<file path="src/rtl/smart_lock.sv">
// smart_lock: keypad door lock with a three-slot code table.
// Unlocked, a 4-digit entry can be stored (enter) or removed (delete);
// locked, the 4th accepted digit is checked against the stored codes.
// Optional feature: define SMART_LOCK_LOCKOUT_EN to add a fail counter that
// puts the lock into a 64-cycle LOCKOUT state after 3 failed unlocks.
module smart_lock (
    input  logic       clk,
    input  logic       reset,
    input  logic [9:0] buttons,
    input  logic       enter,
    input  logic       delete,
    input  logic       lock,
    output logic       error,
    output logic       doorLocked
);

`ifdef SMART_LOCK_LOCKOUT_EN
    typedef enum logic [1:0] {ST_UNLOCKED, ST_LOCKED, ST_LOCKOUT} state_t;
`else
    typedef enum logic [1:0] {ST_UNLOCKED, ST_LOCKED} state_t;
`endif

    // Map a one-hot keypad word to its BCD digit.
    function automatic logic [3:0] f_encode(input logic [9:0] b);
        f_encode = 4'd0;
        for (int i = 0; i < 10; i++) begin
            if (b[i]) f_encode = 4'(i);
        end
    endfunction

    state_t            r_state;
    logic [9:0]        r_btn_prev;
    logic              r_enter_prev;
    logic              r_delete_prev;
    logic              r_lock_prev;
    logic [15:0]       r_buf;
    logic [2:0]        r_count;
    logic [2:0][15:0]  r_code;
    logic [2:0]        r_valid;
    logic              r_error;
    logic              r_door;
`ifdef SMART_LOCK_LOCKOUT_EN
    logic [1:0]        r_fail;
    logic [5:0]        r_timer;
    logic [1:0]        w_fail_nxt;
    logic [5:0]        w_timer_nxt;
`endif

    state_t            w_state_nxt;
    logic [15:0]       w_buf_nxt;
    logic [2:0]        w_count_nxt;
    logic [2:0][15:0]  w_code_nxt;
    logic [2:0]        w_valid_nxt;
    logic              w_error_nxt;
    logic              w_door_nxt;

    logic              w_enter_edge;
    logic              w_delete_edge;
    logic              w_lock_edge;
    logic              w_digit_ok;
    logic [3:0]        w_digit;
    logic [15:0]       w_cand;
    logic [2:0]        w_buf_hit;
    logic [2:0]        w_cand_hit;
    logic              w_free_any;
    logic [1:0]        w_free_idx;

    // A digit is only taken from a clean single-key press out of an idle keypad.
    assign w_enter_edge  = enter  & ~r_enter_prev;
    assign w_delete_edge = delete & ~r_delete_prev;
    assign w_lock_edge   = lock   & ~r_lock_prev;
    assign w_digit_ok    = (r_btn_prev == 10'd0) && $onehot(buttons);
    assign w_digit       = f_encode(buttons);
    assign w_cand        = {r_buf[11:0], w_digit};

    // Table lookups: buffer match (enter/delete), candidate match (unlock), lowest free slot.
    always_comb begin
        for (int i = 0; i < 3; i++) begin
            w_buf_hit[i]  = r_valid[i] && (r_code[i] == r_buf);
            w_cand_hit[i] = r_valid[i] && (r_code[i] == w_cand);
        end
        w_free_any = ~&r_valid;
        if (!r_valid[0])      w_free_idx = 2'd0;
        else if (!r_valid[1]) w_free_idx = 2'd1;
        else                  w_free_idx = 2'd2;
    end

    // Next-state and registered-output logic; lock beats enter/delete beats digit.
    always_comb begin
        w_state_nxt = r_state;
        w_buf_nxt   = r_buf;
        w_count_nxt = r_count;
        w_code_nxt  = r_code;
        w_valid_nxt = r_valid;
        w_error_nxt = 1'b0;
        w_door_nxt  = r_door;
`ifdef SMART_LOCK_LOCKOUT_EN
        w_fail_nxt  = r_fail;
        w_timer_nxt = r_timer;
`endif
        case (r_state)
            ST_UNLOCKED: begin
                if (w_lock_edge) begin
                    w_state_nxt = ST_LOCKED;
                    w_door_nxt  = 1'b1;
                    w_buf_nxt   = 16'd0;
                    w_count_nxt = 3'd0;
                end else if (w_enter_edge || w_delete_edge) begin
                    w_buf_nxt   = 16'd0;
                    w_count_nxt = 3'd0;
                    if (w_enter_edge && w_delete_edge) begin
                        w_error_nxt = 1'b1;
                    end else if (r_count != 3'd4) begin
                        w_error_nxt = 1'b1;
                    end else if (w_enter_edge) begin
                        if ((|w_buf_hit) || !w_free_any) begin
                            w_error_nxt = 1'b1;
                        end else begin
                            w_code_nxt[w_free_idx]  = r_buf;
                            w_valid_nxt[w_free_idx] = 1'b1;
                        end
                    end else begin
                        if (|w_buf_hit) w_valid_nxt = r_valid & ~w_buf_hit;
                        else            w_error_nxt = 1'b1;
                    end
                end else if (w_digit_ok && (r_count < 3'd4)) begin
                    w_buf_nxt   = w_cand;
                    w_count_nxt = r_count + 3'd1;
                end
            end
            ST_LOCKED: begin
                // enter/delete have no meaning while locked and are dropped.
                if (w_lock_edge) begin
                    w_buf_nxt   = 16'd0;
                    w_count_nxt = 3'd0;
                end else if (w_digit_ok) begin
                    if (r_count == 3'd3) begin
                        w_buf_nxt   = 16'd0;
                        w_count_nxt = 3'd0;
                        if (|w_cand_hit) begin
                            w_state_nxt = ST_UNLOCKED;
                            w_door_nxt  = 1'b0;
`ifdef SMART_LOCK_LOCKOUT_EN
                            w_fail_nxt  = 2'd0;
`endif
                        end else begin
                            w_error_nxt = 1'b1;
`ifdef SMART_LOCK_LOCKOUT_EN
                            if (r_fail == 2'd2) begin
                                w_state_nxt = ST_LOCKOUT;
                                w_fail_nxt  = 2'd0;
                                w_timer_nxt = 6'd63;
                            end else begin
                                w_fail_nxt  = r_fail + 2'd1;
                            end
`endif
                        end
                    end else begin
                        w_buf_nxt   = w_cand;
                        w_count_nxt = r_count + 3'd1;
                    end
                end
            end
`ifdef SMART_LOCK_LOCKOUT_EN
            ST_LOCKOUT: begin
                // Error stays asserted for the whole penalty; all input is dropped.
                if (r_timer == 6'd0) begin
                    w_state_nxt = ST_LOCKED;
                end else begin
                    w_error_nxt = 1'b1;
                    w_timer_nxt = r_timer - 6'd1;
                end
            end
`endif
            default: begin
                w_state_nxt = ST_UNLOCKED;
                w_door_nxt  = 1'b0;
                w_buf_nxt   = 16'd0;
                w_count_nxt = 3'd0;
            end
        endcase
    end

    // State, table, edge-detect samples and outputs; reset clears everything at once.
    always_ff @(posedge clk or negedge reset) begin
        if (!reset) begin
            r_state       <= ST_UNLOCKED;
            r_btn_prev    <= 10'd0;
            r_enter_prev  <= 1'b0;
            r_delete_prev <= 1'b0;
            r_lock_prev   <= 1'b0;
            r_buf         <= 16'd0;
            r_count       <= 3'd0;
            r_code        <= '0;
            r_valid       <= 3'd0;
            r_error       <= 1'b0;
            r_door        <= 1'b0;
`ifdef SMART_LOCK_LOCKOUT_EN
            r_fail        <= 2'd0;
            r_timer       <= 6'd0;
`endif
        end else begin
            r_state       <= w_state_nxt;
            r_btn_prev    <= buttons;
            r_enter_prev  <= enter;
            r_delete_prev <= delete;
            r_lock_prev   <= lock;
            r_buf         <= w_buf_nxt;
            r_count       <= w_count_nxt;
            r_code        <= w_code_nxt;
            r_valid       <= w_valid_nxt;
            r_error       <= w_error_nxt;
            r_door        <= w_door_nxt;
`ifdef SMART_LOCK_LOCKOUT_EN
            r_fail        <= w_fail_nxt;
            r_timer       <= w_timer_nxt;
`endif
        end
    end

    assign error      = r_error;
    assign doorLocked = r_door;

endmodule

</file>
<file path="config.mk">
export PLATFORM = asap7
export DESIGN_NAME = smart_lock
export DESIGN_NICKNAME = d
export VERILOG_FILES = /design/src/rtl/smart_lock.sv
export SDC_FILE = /design/constraint.sdc
export NUM_CORES = 1
export LEC_CHECK = 0
export BUFFER_PORTS_ARGS = -buffer_cell BUFx2_ASAP7_75t_R
export CELL_PAD_IN_SITES_DETAIL_PLACEMENT = 1
export CELL_PAD_IN_SITES_GLOBAL_PLACEMENT = 2
export CORE_ASPECT_RATIO = 0.9
export CORE_MARGIN = 1
export CORE_UTILIZATION = 40
export CORNER = TC
export CTS_BUF_LIST = BUFx16f_ASAP7_75t_R
export DETAILED_ROUTE_END_ITERATION = 12
export PLACE_DENSITY = 0.86
export RECOVER_POWER = 25
export SLEW_MARGIN = 40
export SYNTH_ARGS = -nofsm -noshare
export SYNTH_HDL_FRONTEND = slang
export SYNTH_SLANG_ARGS = --single-unit
</file>
<file path="constraint.sdc">
# times in ps, capacitances in fF
create_clock -name clk -period 342 [get_ports clk]
set_input_delay 34.2 -clock clk [delete_from_list [all_inputs] [get_ports clk]]
set_output_delay 34.2 -clock clk [all_outputs]
set_load 1 [all_outputs]
</file>
==> results_dict.tcl, run 1 <==
set metrics [dict create \
    status "finished with violations" \
    violations "setup timing" \
    p_total_w 0.000597 \
    via_count 5796 \
    clock-sinks 85 \
    timing.rr.start "r_buf[5]$_DFFE_PN0P_" \
    synth_area_um2 78.3 \
    grt_pass1_vias 5463 \
    yosysSeqAreaShare 0.411 \
    critPathRequiredTime_ps 372 \
    h-tree-depth 3 \
    instances_no_fill 820 \
    drt-vias-per-instance 7.07 \
    fmax_mhz 2660 \
    startpoint_type "flop" \
    worst_pin_slew_ps 151 \
    reg2reg_depth 8 \
    num_io_pins 17 \
    reg2reg_slack_ps -34 \
    initial_core_util 0.411 \
    drc 0 \
    grt_max_degree 62 \
    cts_buffer_depth 2 \
    drv_slew 0 \
    worstPathArrival_ps 406 \
    core.rowCount 48 \
    die_area_um2 256 \
    ys_seq_elements 85 \
    timing.max_slew.rel_slack 0.530 \
    rsz0062_at_grt "true" \
    crit_type "flop to flop" \
    cts_tree "done" \
    die_height_um 15.3 \
    grt-ovfl-total 0 \
    cts_buffers 9 \
    final-hold-violation-count 0 \
    layout_common_cells "92 x BUFx3, 85 x DFFASRHQNx1, 85 x TIEHIx1" \
    fillers 1240 \
    clock_skew_ps 4.76 \
    startpoint "r_buf[5]$_DFFE_PN0P_" \
    synth-warning-count 1 \
    grtUsageTotal 0.0983 \
    drt-pass1-iter-count 3 \
    period_share 1.10 \
    port_buffers 16 \
    final_common_cell "BUFx3" \
    drt_iter0_drc 100 \
    synthToLayoutAreaGrowth_pct 24.4 \
    reg2reg_to "r_code[22]$_DFFE_PN0P_" \
    crit_end "r_code[22]$_DFFE_PN0P_" \
    wire_per_inst_um 2.45 \
    synth_cells 520 \
    drt-total-wl_um 2010 \
    setup_violations 53 \
    die_w_um 16.8 \
    syn_area_per_cell_um2 0.151 \
    worstPathCellList "XOR2x2 > OR4x1 > OR5x1 > OA33x2 > OAI21x1 > OR4x2 > BUFx6f > OA21x2" \
    power_density_nw_per_um2 6120 \
    maxCapViolations 0 \
    ir_drop_mv 3.05 \
    dpl.hpwl_um 1570 \
    core_area_um2 190 \
    dpl_worst_slack_ps -31.2 \
    num_antenna_cells 0 \
    clk_latency_ps 50 \
    gp_congestion 0.594 \
    critPathSlowestCell "DFFASRHQNx1" \
    cp_slowest_stage_delay_ps 76 \
    p_leak_nw 101 \
    synthDistinctLibCells 38 \
    post-route-min-period_ps 376 \
    worst_setup_hold_path_clk_slew_ps 12 \
    antenna_left 0 \
    dp.cells 789 \
    endpoint_kind "flop" \
    hold_path.class "primary input to async pin" \
    worstPathMaxFanout 10 \
    worst_slack_ps -34.3 \
    path_buf_inv 1 \
    whs_ps 0.533 \
    drive_gt1_frac 0.432 \
    fin_util 0.512 \
    grt_first_pass_wirelength_um 3060 \
    final_nets 734 \
    root_buffer "BUFx16f" \
    cpLargestDelayFamily "simple AND/OR/NAND/NOR gates" \
    cp.depth 8 \
]
## timing repair
item                                    in CTS  in global routing
hold buffers                                10                  0
endpoints found under the hold margin       10                  0
gates resized for setup                      0                  0
cloned                                       0                  0
pin swaps                                   14                  6
setup buffers                                4                  1
endpoints found under the setup margin      53                 53
## where the power goes
group          internal (W)  switching (W)  total [W]
sequential         0.000230    0.000000919   0.000231
combinational     0.0000166      0.0000325  0.0000492
clock              0.000188       0.000129   0.000317
## area by class of cell
class / count / area (um^2) / area share
clock buffers: 9 / 2.89 / 0.0296
clock inverters: 7 / 0.510 / 0.00524
inverters: 43 / 1.88 / 0.0193
multi-input cells: 363 / 41.5 / 0.426
flip-flops and latches: 85 / 32.2 / 0.331
well taps: 96 / 2.80 / 0.0287
tie cells: 85 / 3.72 / 0.0382
repair buffers: 132 / 11.9 / 0.122
## cell usage after synthesis, drive strengths merged
| cell type | instances | share of area |
|---|---|---|
| DFFASRHQN | 85 | 0.41 |
| NAND2 | 64 | 0.071 |
| XOR2 | 62 | 0.13 |
| OA21 | 51 | 0.066 |
| INV | 43 | 0.024 |
| BUF | 28 | 0.034 |
| AO21 | 24 | 0.027 |
| XNOR2 | 20 | 0.042 |
| AND3 | 19 | 0.021 |
| AND2 | 17 | 0.019 |
| OR4 | 15 | 0.020 |
| OR5 | 12 | 0.018 |
| AND4 | 10 | 0.013 |
| OR3 | 10 | 0.011 |
| AOI21 | 7 | 0.010 |
| NOR2 | 7 | 0.0078 |
| OA211 | 7 | 0.010 |
| AND5 | 5 | 0.0074 |
| OR2 | 5 | 0.0056 |
| AO221 | 4 | 0.0074 |
| AO22 | 4 | 0.0067 |
| AOI22 | 4 | 0.0074 |
| OAI21 | 4 | 0.0060 |
| AOI211 | 3 | 0.0067 |
| AO222 | 2 | 0.0045 |
| NAND3 | 2 | 0.0041 |
| OAI22 | 2 | 0.0037 |
| MAJ | 1 | 0.0017 |
| OA222 | 1 | 0.0022 |
| OA33 | 1 | 0.0019 |
| TIEHI | 1 | 0.00056 |
## how the worst min path moves through the flow
| stage | start | to | slack [ps] | cells after the start |
|---|---|---|---|---|
| detailed placement | delete | r_delete_prev$_DFF_PN0_ | 42 | 1 |
| finish | reset | r_code[24]$_DFFE_PN0P_ | 0.5 | 1 |
| global placement | delete | r_delete_prev$_DFF_PN0_ | 42 | 1 |
| floorplan | reset | doorLocked$_DFFE_PN0P_ | 13 | 0 |
| CTS | reset | r_code[24]$_DFFE_PN0P_ | 3 | 1 |
| global route | delete | r_delete_prev$_DFF_PN0_ | 5 | 2 |
## routing by layer
| metal | routed length (um) | global-route usage | vias up |
|---|---|---|---|
| M4 | 142 | 0.0210 | 35 |
| M6 | 0 | 0 | 0 |
| M7 | 0 | 0 | - |
| M2 | 808 | 0.233 | 3388 |
| M5 | 28 | 0.0155 | 0 |
| M1 | - | - | 2083 |
| M3 | 1030 | 0.207 | 290 |
## registers in the layout (all words and copies together), names as in the netlist, 3 cells and up
| register | flops |
|---|---|
| r_buf | 16 |
| r_count | 3 |
| r_btn_prev | 10 |
| r_code | 48 |
| r_valid | 3 |
## cell families (layout without fill, tap and decap cells)
group           after synthesis  after routing  share of synthesized area
compound gates              114            114                      0.161
xor+xnor                     82             82                      0.169
fa+ha+maj                     1              1                    0.00168
buf+inv                      71            191                     0.0579
flops                        85             85                      0.411
other cells                   1             85                   0.000558
simple gates                166            166                      0.199
## stage by stage
stage | cell area, um^2 | setup TNS, ps
floorplan | 82.3 | -474
global placement | 92.9 | -1017
detailed placement | 92.9 | -1162
CTS | 97.4 | -1349
global route | 97.5 | -1828
finish | 97.5 | -1605
(Power assumes the default switching activity.)
==> run 2: changes to the inputs <==
- CELL_PAD_IN_SITES_DETAIL_PLACEMENT: 1 -> unset
- CELL_PAD_IN_SITES_GLOBAL_PLACEMENT: 2 -> unset
- CORE_UTILIZATION: 40 -> 57
- PLACE_DENSITY: 0.86 -> 0.87
==> run 2 against run 1 <==
Against the previous run: register-to-register slack improved by 11 ps; the flow finishes with violations (slew limit, setup timing); critical endpoint is now r_code[25]$_DFFE_PN0P_; sequential cell count unchanged; via count increased by 2.5%; hold slack improved by 7.4 ps; critical path depth increased by 2; die area decreased by 26%; combinational power decreased by 2%; wire length decreased by 7.5%; maximum frequency increased by 3.0%; clock skew decreased by 0.27 ps; sequential share of layout area increased by 0.13 points; worst setup slack improved by 11 ps; largest cell class unchanged.
==> results_dict.tcl, run 2 (same netlist as run 1, synthesis figures left out) <==
set metrics [dict create \
    status "finished with violations" \
    violations "slew limit, setup timing" \
    wl_m3_um 953 \
    critPathRequiredTime_ps 370 \
    drt-pass1-iter-count 4 \
    via_count 5940 \
    largest_reg_flops 48 \
    multi_input_area_um2 42.4 \
    cts_buffers 9 \
    grt-ovfl-total 0 \
    drive_gt1_frac 0.443 \
    timing.max_slew.rel_slack -0.169 \
    reg2reg_to "r_code[25]$_DFFE_PN0P_" \
    grt_max_degree 86 \
    wirelength_m2_um 563 \
    reg2reg_slack_ps -23 \
    drt-total-wl_um 1860 \
    timing.rr.start "r_buf[5]$_DFFE_PN0P_" \
    grtUsageTotal 0.121 \
    drt-vias-per-instance 7.48 \
    grt_first_pass_wirelength_um 2860 \
    worst_slack_ps -23.3 \
    endpoint_kind "flop" \
    initial_core_util 0.589 \
    startpoint_type "flop" \
    fin_util 0.730 \
    post-route-min-period_ps 365 \
    period_share 1.07 \
    worstPathMaxFanout 8 \
    reg.largest.list "r_code x48, r_buf x16, r_btn_prev x10" \
    cp_slowest_stage_delay_ps 74 \
    core.rowCount 40 \
    rsz0062_at_grt "true" \
    synthToLayoutAreaGrowth_pct 23.9 \
    core_area_um2 133 \
    dp.cells 765 \
    dpl.hpwl_um 1370 \
    ir_drop_mv 3.40 \
    maxCapViolations 0 \
    worstPathArrival_ps 393 \
    critPathSlowestCell "DFFASRHQNx1" \
    top_register "r_code" \
    path_common_cell "BUFx6f" \
    reg2reg_depth 10 \
    worstPathCellList "BUFx3 > BUFx6f > XOR2x2 > OR4x1 > OR3x1 > OAI21x1 > OR4x2 > BUFx6f > NAND2x1 > OA21x2" \
    instances_no_fill 794 \
    layout_common_cells "85 x DFFASRHQNx1, 85 x TIEHIx1, 81 x BUFx3" \
    startpoint "r_buf[5]$_DFFE_PN0P_" \
    power_density_nw_per_um2 5980 \
    hold_path.class "primary input to flop" \
    drc 0 \
    h-tree-depth 3 \
    crit_end "r_code[25]$_DFFE_PN0P_" \
    drv_slew 86 \
    wl_m4_um 293 \
    final_nets 726 \
    num_antenna_cells 0 \
    gp_congestion 0.628 \
    clock-sinks 85 \
    root_buffer "BUFx16f" \
    grt_pass1_vias 5412 \
    placed_area_um2 91.6 \
    die_w_um 14.4 \
    cts_tree "done" \
    final-hold-violation-count 0 \
    clk_latency_ps 49 \
    fmax_mhz 2740 \
    crit_type "flop to flop" \
    clock_skew_ps 4.49 \
    die_height_um 13.1 \
    drt_iter0_drc 169 \
    die_area_um2 188 \
    fillers 535 \
    seq_area_um2 32.2 \
    p_leak_nw 101 \
    antenna_left 0 \
    dpl_worst_slack_ps -29.2 \
    worst_pin_slew_ps 374 \
    cts_buffer_depth 2 \
    num_io_pins 17 \
    finalInstanceArea_um2 97.1 \
    wire_per_inst_um 2.34 \
    worst_setup_hold_path_clk_slew_ps 11 \
    port_buffers 16 \
    fin_setup_tns_ps -983 \
    setup_violations 53 \
]
==> run 2: routing by layer <==
layer	global-route usage	share of wire	up-vias
M4	0.0472	0.16	52
M3	0.253	0.51	585
M1	-	-	2066
M6	0	0.00054	0
M2	0.261	0.30	3235
M7	0	0	-
M5	0.0274	0.027	2
==> run 2: area by class of cell <==
type,count,share of cell area
sequential,85,0.332
inverter,43,0.0194
tie,85,0.0383
timing repair buffer,124,0.117
tap,80,0.0240
clock buffer,9,0.0297
clock inverter,5,0.00285
multi-input combinational,363,0.437
==> run 2: worst min-delay path by stage <==
stage,from,end,slack [ps],cells past startpoint
global placement,delete,r_delete_prev$_DFF_PN0_,42,1
global route,delete,r_delete_prev$_DFF_PN0_,7,2
finish,delete,r_delete_prev$_DFF_PN0_,8,2
CTS,delete,r_delete_prev$_DFF_PN0_,7,2
detailed placement,delete,r_delete_prev$_DFF_PN0_,42,1
floorplan,reset,doorLocked$_DFFE_PN0P_,13,0
==> run 2: timing repair <==
action | in CTS | in global routing
gates resized for setup | 10 | 13
hold buffers | 7 | 0
setup buffers | 5 | 1
setup endpoints to repair | 52 | 53
hold endpoints to repair | 7 | 0
gates cloned | 2 | 0
pin swaps | 10 | 5
==> run 2: where the power goes <==
group	switching, W	internal [W]	leakage, nW	total [W]
Combinational	0.0000325	0.0000158	80.7	0.0000484
Clock	0.000117	0.000183	4.83	0.000300
Sequential	0.000000912	0.000231	15.9	0.000232
Total	0.000150	0.000430	101	0.000580
==> run 2: critical path: cells and delay by family, from the launching register on <==
family	cells	cell delay, ps
AND/OR/NAND/NOR	4	113
buffers and inverters	3	79
flip-flops	1	74
AO/OA/AOI/OAI	2	43
XOR/XNOR	1	31
==> run 2: through the flow <==
stage	power (W)	hold WS, ps
floorplan	0.000264	13.0
global placement	0.000281	41.5
detailed placement	0.000282	41.7
CTS	0.000580	7.06
global route	0.000592	6.82
finish	0.000580	7.92
==> run 3: changes to the inputs <==
- CORE_ASPECT_RATIO: 0.9 -> unset
==> run 3 against run 2 <==
Against the previous run: the run still ends with slew limit, setup timing unresolved; global-route usage fell by 0.15 points; final area decreased by 1.1%; sequential share of layout area is 0.35 points higher; non-clock buffer count is 5 lower; critical path depth is 2 lower; sequential cell count unchanged; sequential power about the same; worst setup slack lost 0.83 ps; utilization is 2.1 points lower; via count decreased by 2.7%; count of clock-buffer cells in the layout unchanged; first-iteration DRC count decreased by 6.5%; largest power group unchanged.
==> results_dict.tcl, run 3 (same netlist as run 1, synthesis figures left out) <==
set metrics [dict create \
    critPathRequiredTime_ps 370 \
    timing.max_slew.rel_slack -0.184 \
    gp_congestion 0.639 \
    power_density_nw_per_um2 6110 \
    grtUsageTotal 0.119 \
    synthToLayoutAreaGrowth_pct 22.6 \
    die_w_um 13.7 \
    rsz0062_at_grt "true" \
    wire_per_inst_um 2.27 \
    largest_reg_flops 48 \
    final-hold-violation-count 0 \
    status "finished with violations" \
    initial_core_util 0.578 \
    grt_max_degree 86 \
    setup_violations 53 \
    worstPathArrival_ps 394 \
    clock_skew_ps 4.04 \
    core.rowCount 43 \
    placed_area_um2 91.7 \
    worst_setup_hold_path_clk_slew_ps 12 \
    maxCapViolations 0 \
    p_leak_nw 99.3 \
    post-route-min-period_ps 366 \
    die_height_um 13.7 \
    drt-vias-per-instance 7.26 \
    grt_first_pass_wirelength_um 2810 \
    h-tree-depth 3 \
    root_buffer "BUFx16f" \
    worst_slack_ps -24.1 \
    drive_gt1_frac 0.423 \
    violations "slew limit, setup timing" \
    num_antenna_cells 0 \
    ir_drop_mv 4.07 \
    layout_common_cells "85 x DFFASRHQNx1, 85 x TIEHIx1, 75 x BUFx3" \
    top_register "r_code" \
    dp.cells 768 \
    period_share 1.07 \
    num_io_pins 17 \
    drv_slew 86 \
    final_nets 721 \
    endpoint_kind "flop" \
    cts_buffers 9 \
    drt-pass1-iter-count 4 \
    via_count 5781 \
    hold_path.class "primary input to flop" \
    cts_buffer_depth 2 \
    dpl_worst_slack_ps -20.8 \
    finalInstanceArea_um2 96.1 \
    port_buffers 16 \
    worstPathMaxFanout 16 \
    core_area_um2 135 \
    reg.largest.list "r_code x48, r_buf x16, r_btn_prev x10" \
    drc 0 \
    worst_pin_slew_ps 379 \
    drt-total-wl_um 1810 \
    clock-sinks 85 \
    instances_no_fill 796 \
    cts_tree "done" \
    antenna_left 0 \
    clk_latency_ps 48 \
    p_total_w 0.000587 \
    die_area_um2 188 \
    dpl.hpwl_um 1330 \
    grt-ovfl-total 0 \
    drt_iter0_drc 158 \
    crit_type "flop to flop" \
    grt_pass1_vias 5276 \
    fmax_mhz 2730 \
    startpoint_type "flop" \
]
[run 3: timing repair]
item                       in CTS  in global routing
setup endpoints to repair      52                 53
pin swaps                      12                 11
hold endpoints to repair        8                  0
hold buffers                    8                  0
gates resized for setup         0                  3
setup buffers                   5                  0
[run 3: final timing paths]
path                                        start  slack (ps)  depth (start not counted)                     end
setup / recovery             r_buf[0]$_DFFE_PN0P_         -24                          8  r_code[23]$_DFFE_PN0P_
hold / removal                              enter           8                          2  r_enter_prev$_DFF_PN0_
setup reg to reg             r_buf[0]$_DFFE_PN0P_         -24                          8  r_code[23]$_DFFE_PN0P_
hold reg to reg            doorLocked$_DFFE_PN0P_          76                          1  doorLocked$_DFFE_PN0P_
max in group asynchronous                   reset         185                          2  r_code[35]$_DFFE_PN0P_
min in group asynchronous                   reset          83                          2         error$_DFF_PN0_
[run 3: final cells by class]
type	instances	area, um^2
fillers	564	39.4
tie cells	85	3.72
clock inverters	6	0.394
inverters	43	1.88
multi-input cells	363	41.6
flip-flops and latches	85	32.2
repair buffers	119	10.9
well taps	86	2.51
clock buffers	9	2.89
[run 3: worst max-delay path, cell delays in order (launching register included)]
cell	delay, ps
DFFASRHQNx1	74
XOR2x2	35
OR4x1	41
OR5x1	45
OA33x2	44
OAI21x1	16
OR4x2	32
BUFx6f	26
OA21x2	27
[run 3: layer usage]
layer,track usage,share of wire,vias to the layer above,wire length (um)
M2,0.256,0.31,3175,551
M5,0.0402,0.030,0,55
M7,0,0,-,0
M3,0.259,0.53,499,958
M6,0,0,0,0
M4,0.0254,0.13,50,239
M1,-,-,2057,-
[run 3: report_power, final]
group | total, W | switching (W) | internal, W
combinational | 0.0000479 | 0.0000320 | 0.0000158
sequential | 0.000232 | 0.000000932 | 0.000231
clock | 0.000307 | 0.000122 | 0.000186
[run 3: per-stage QoR]
stage | hold slack [ps] | TNS, ps | util
2_1_floorplan | 13.0 | -474 | -
3_3_place_gp | 41.5 | -447 | 0.677
3_5_place_dp | 41.7 | -523 | 0.677
4_1_cts | 5.60 | -1067 | 0.709
5_1_grt | 5.56 | -1340 | 0.709
6_report | 8.24 | -948 | 0.709
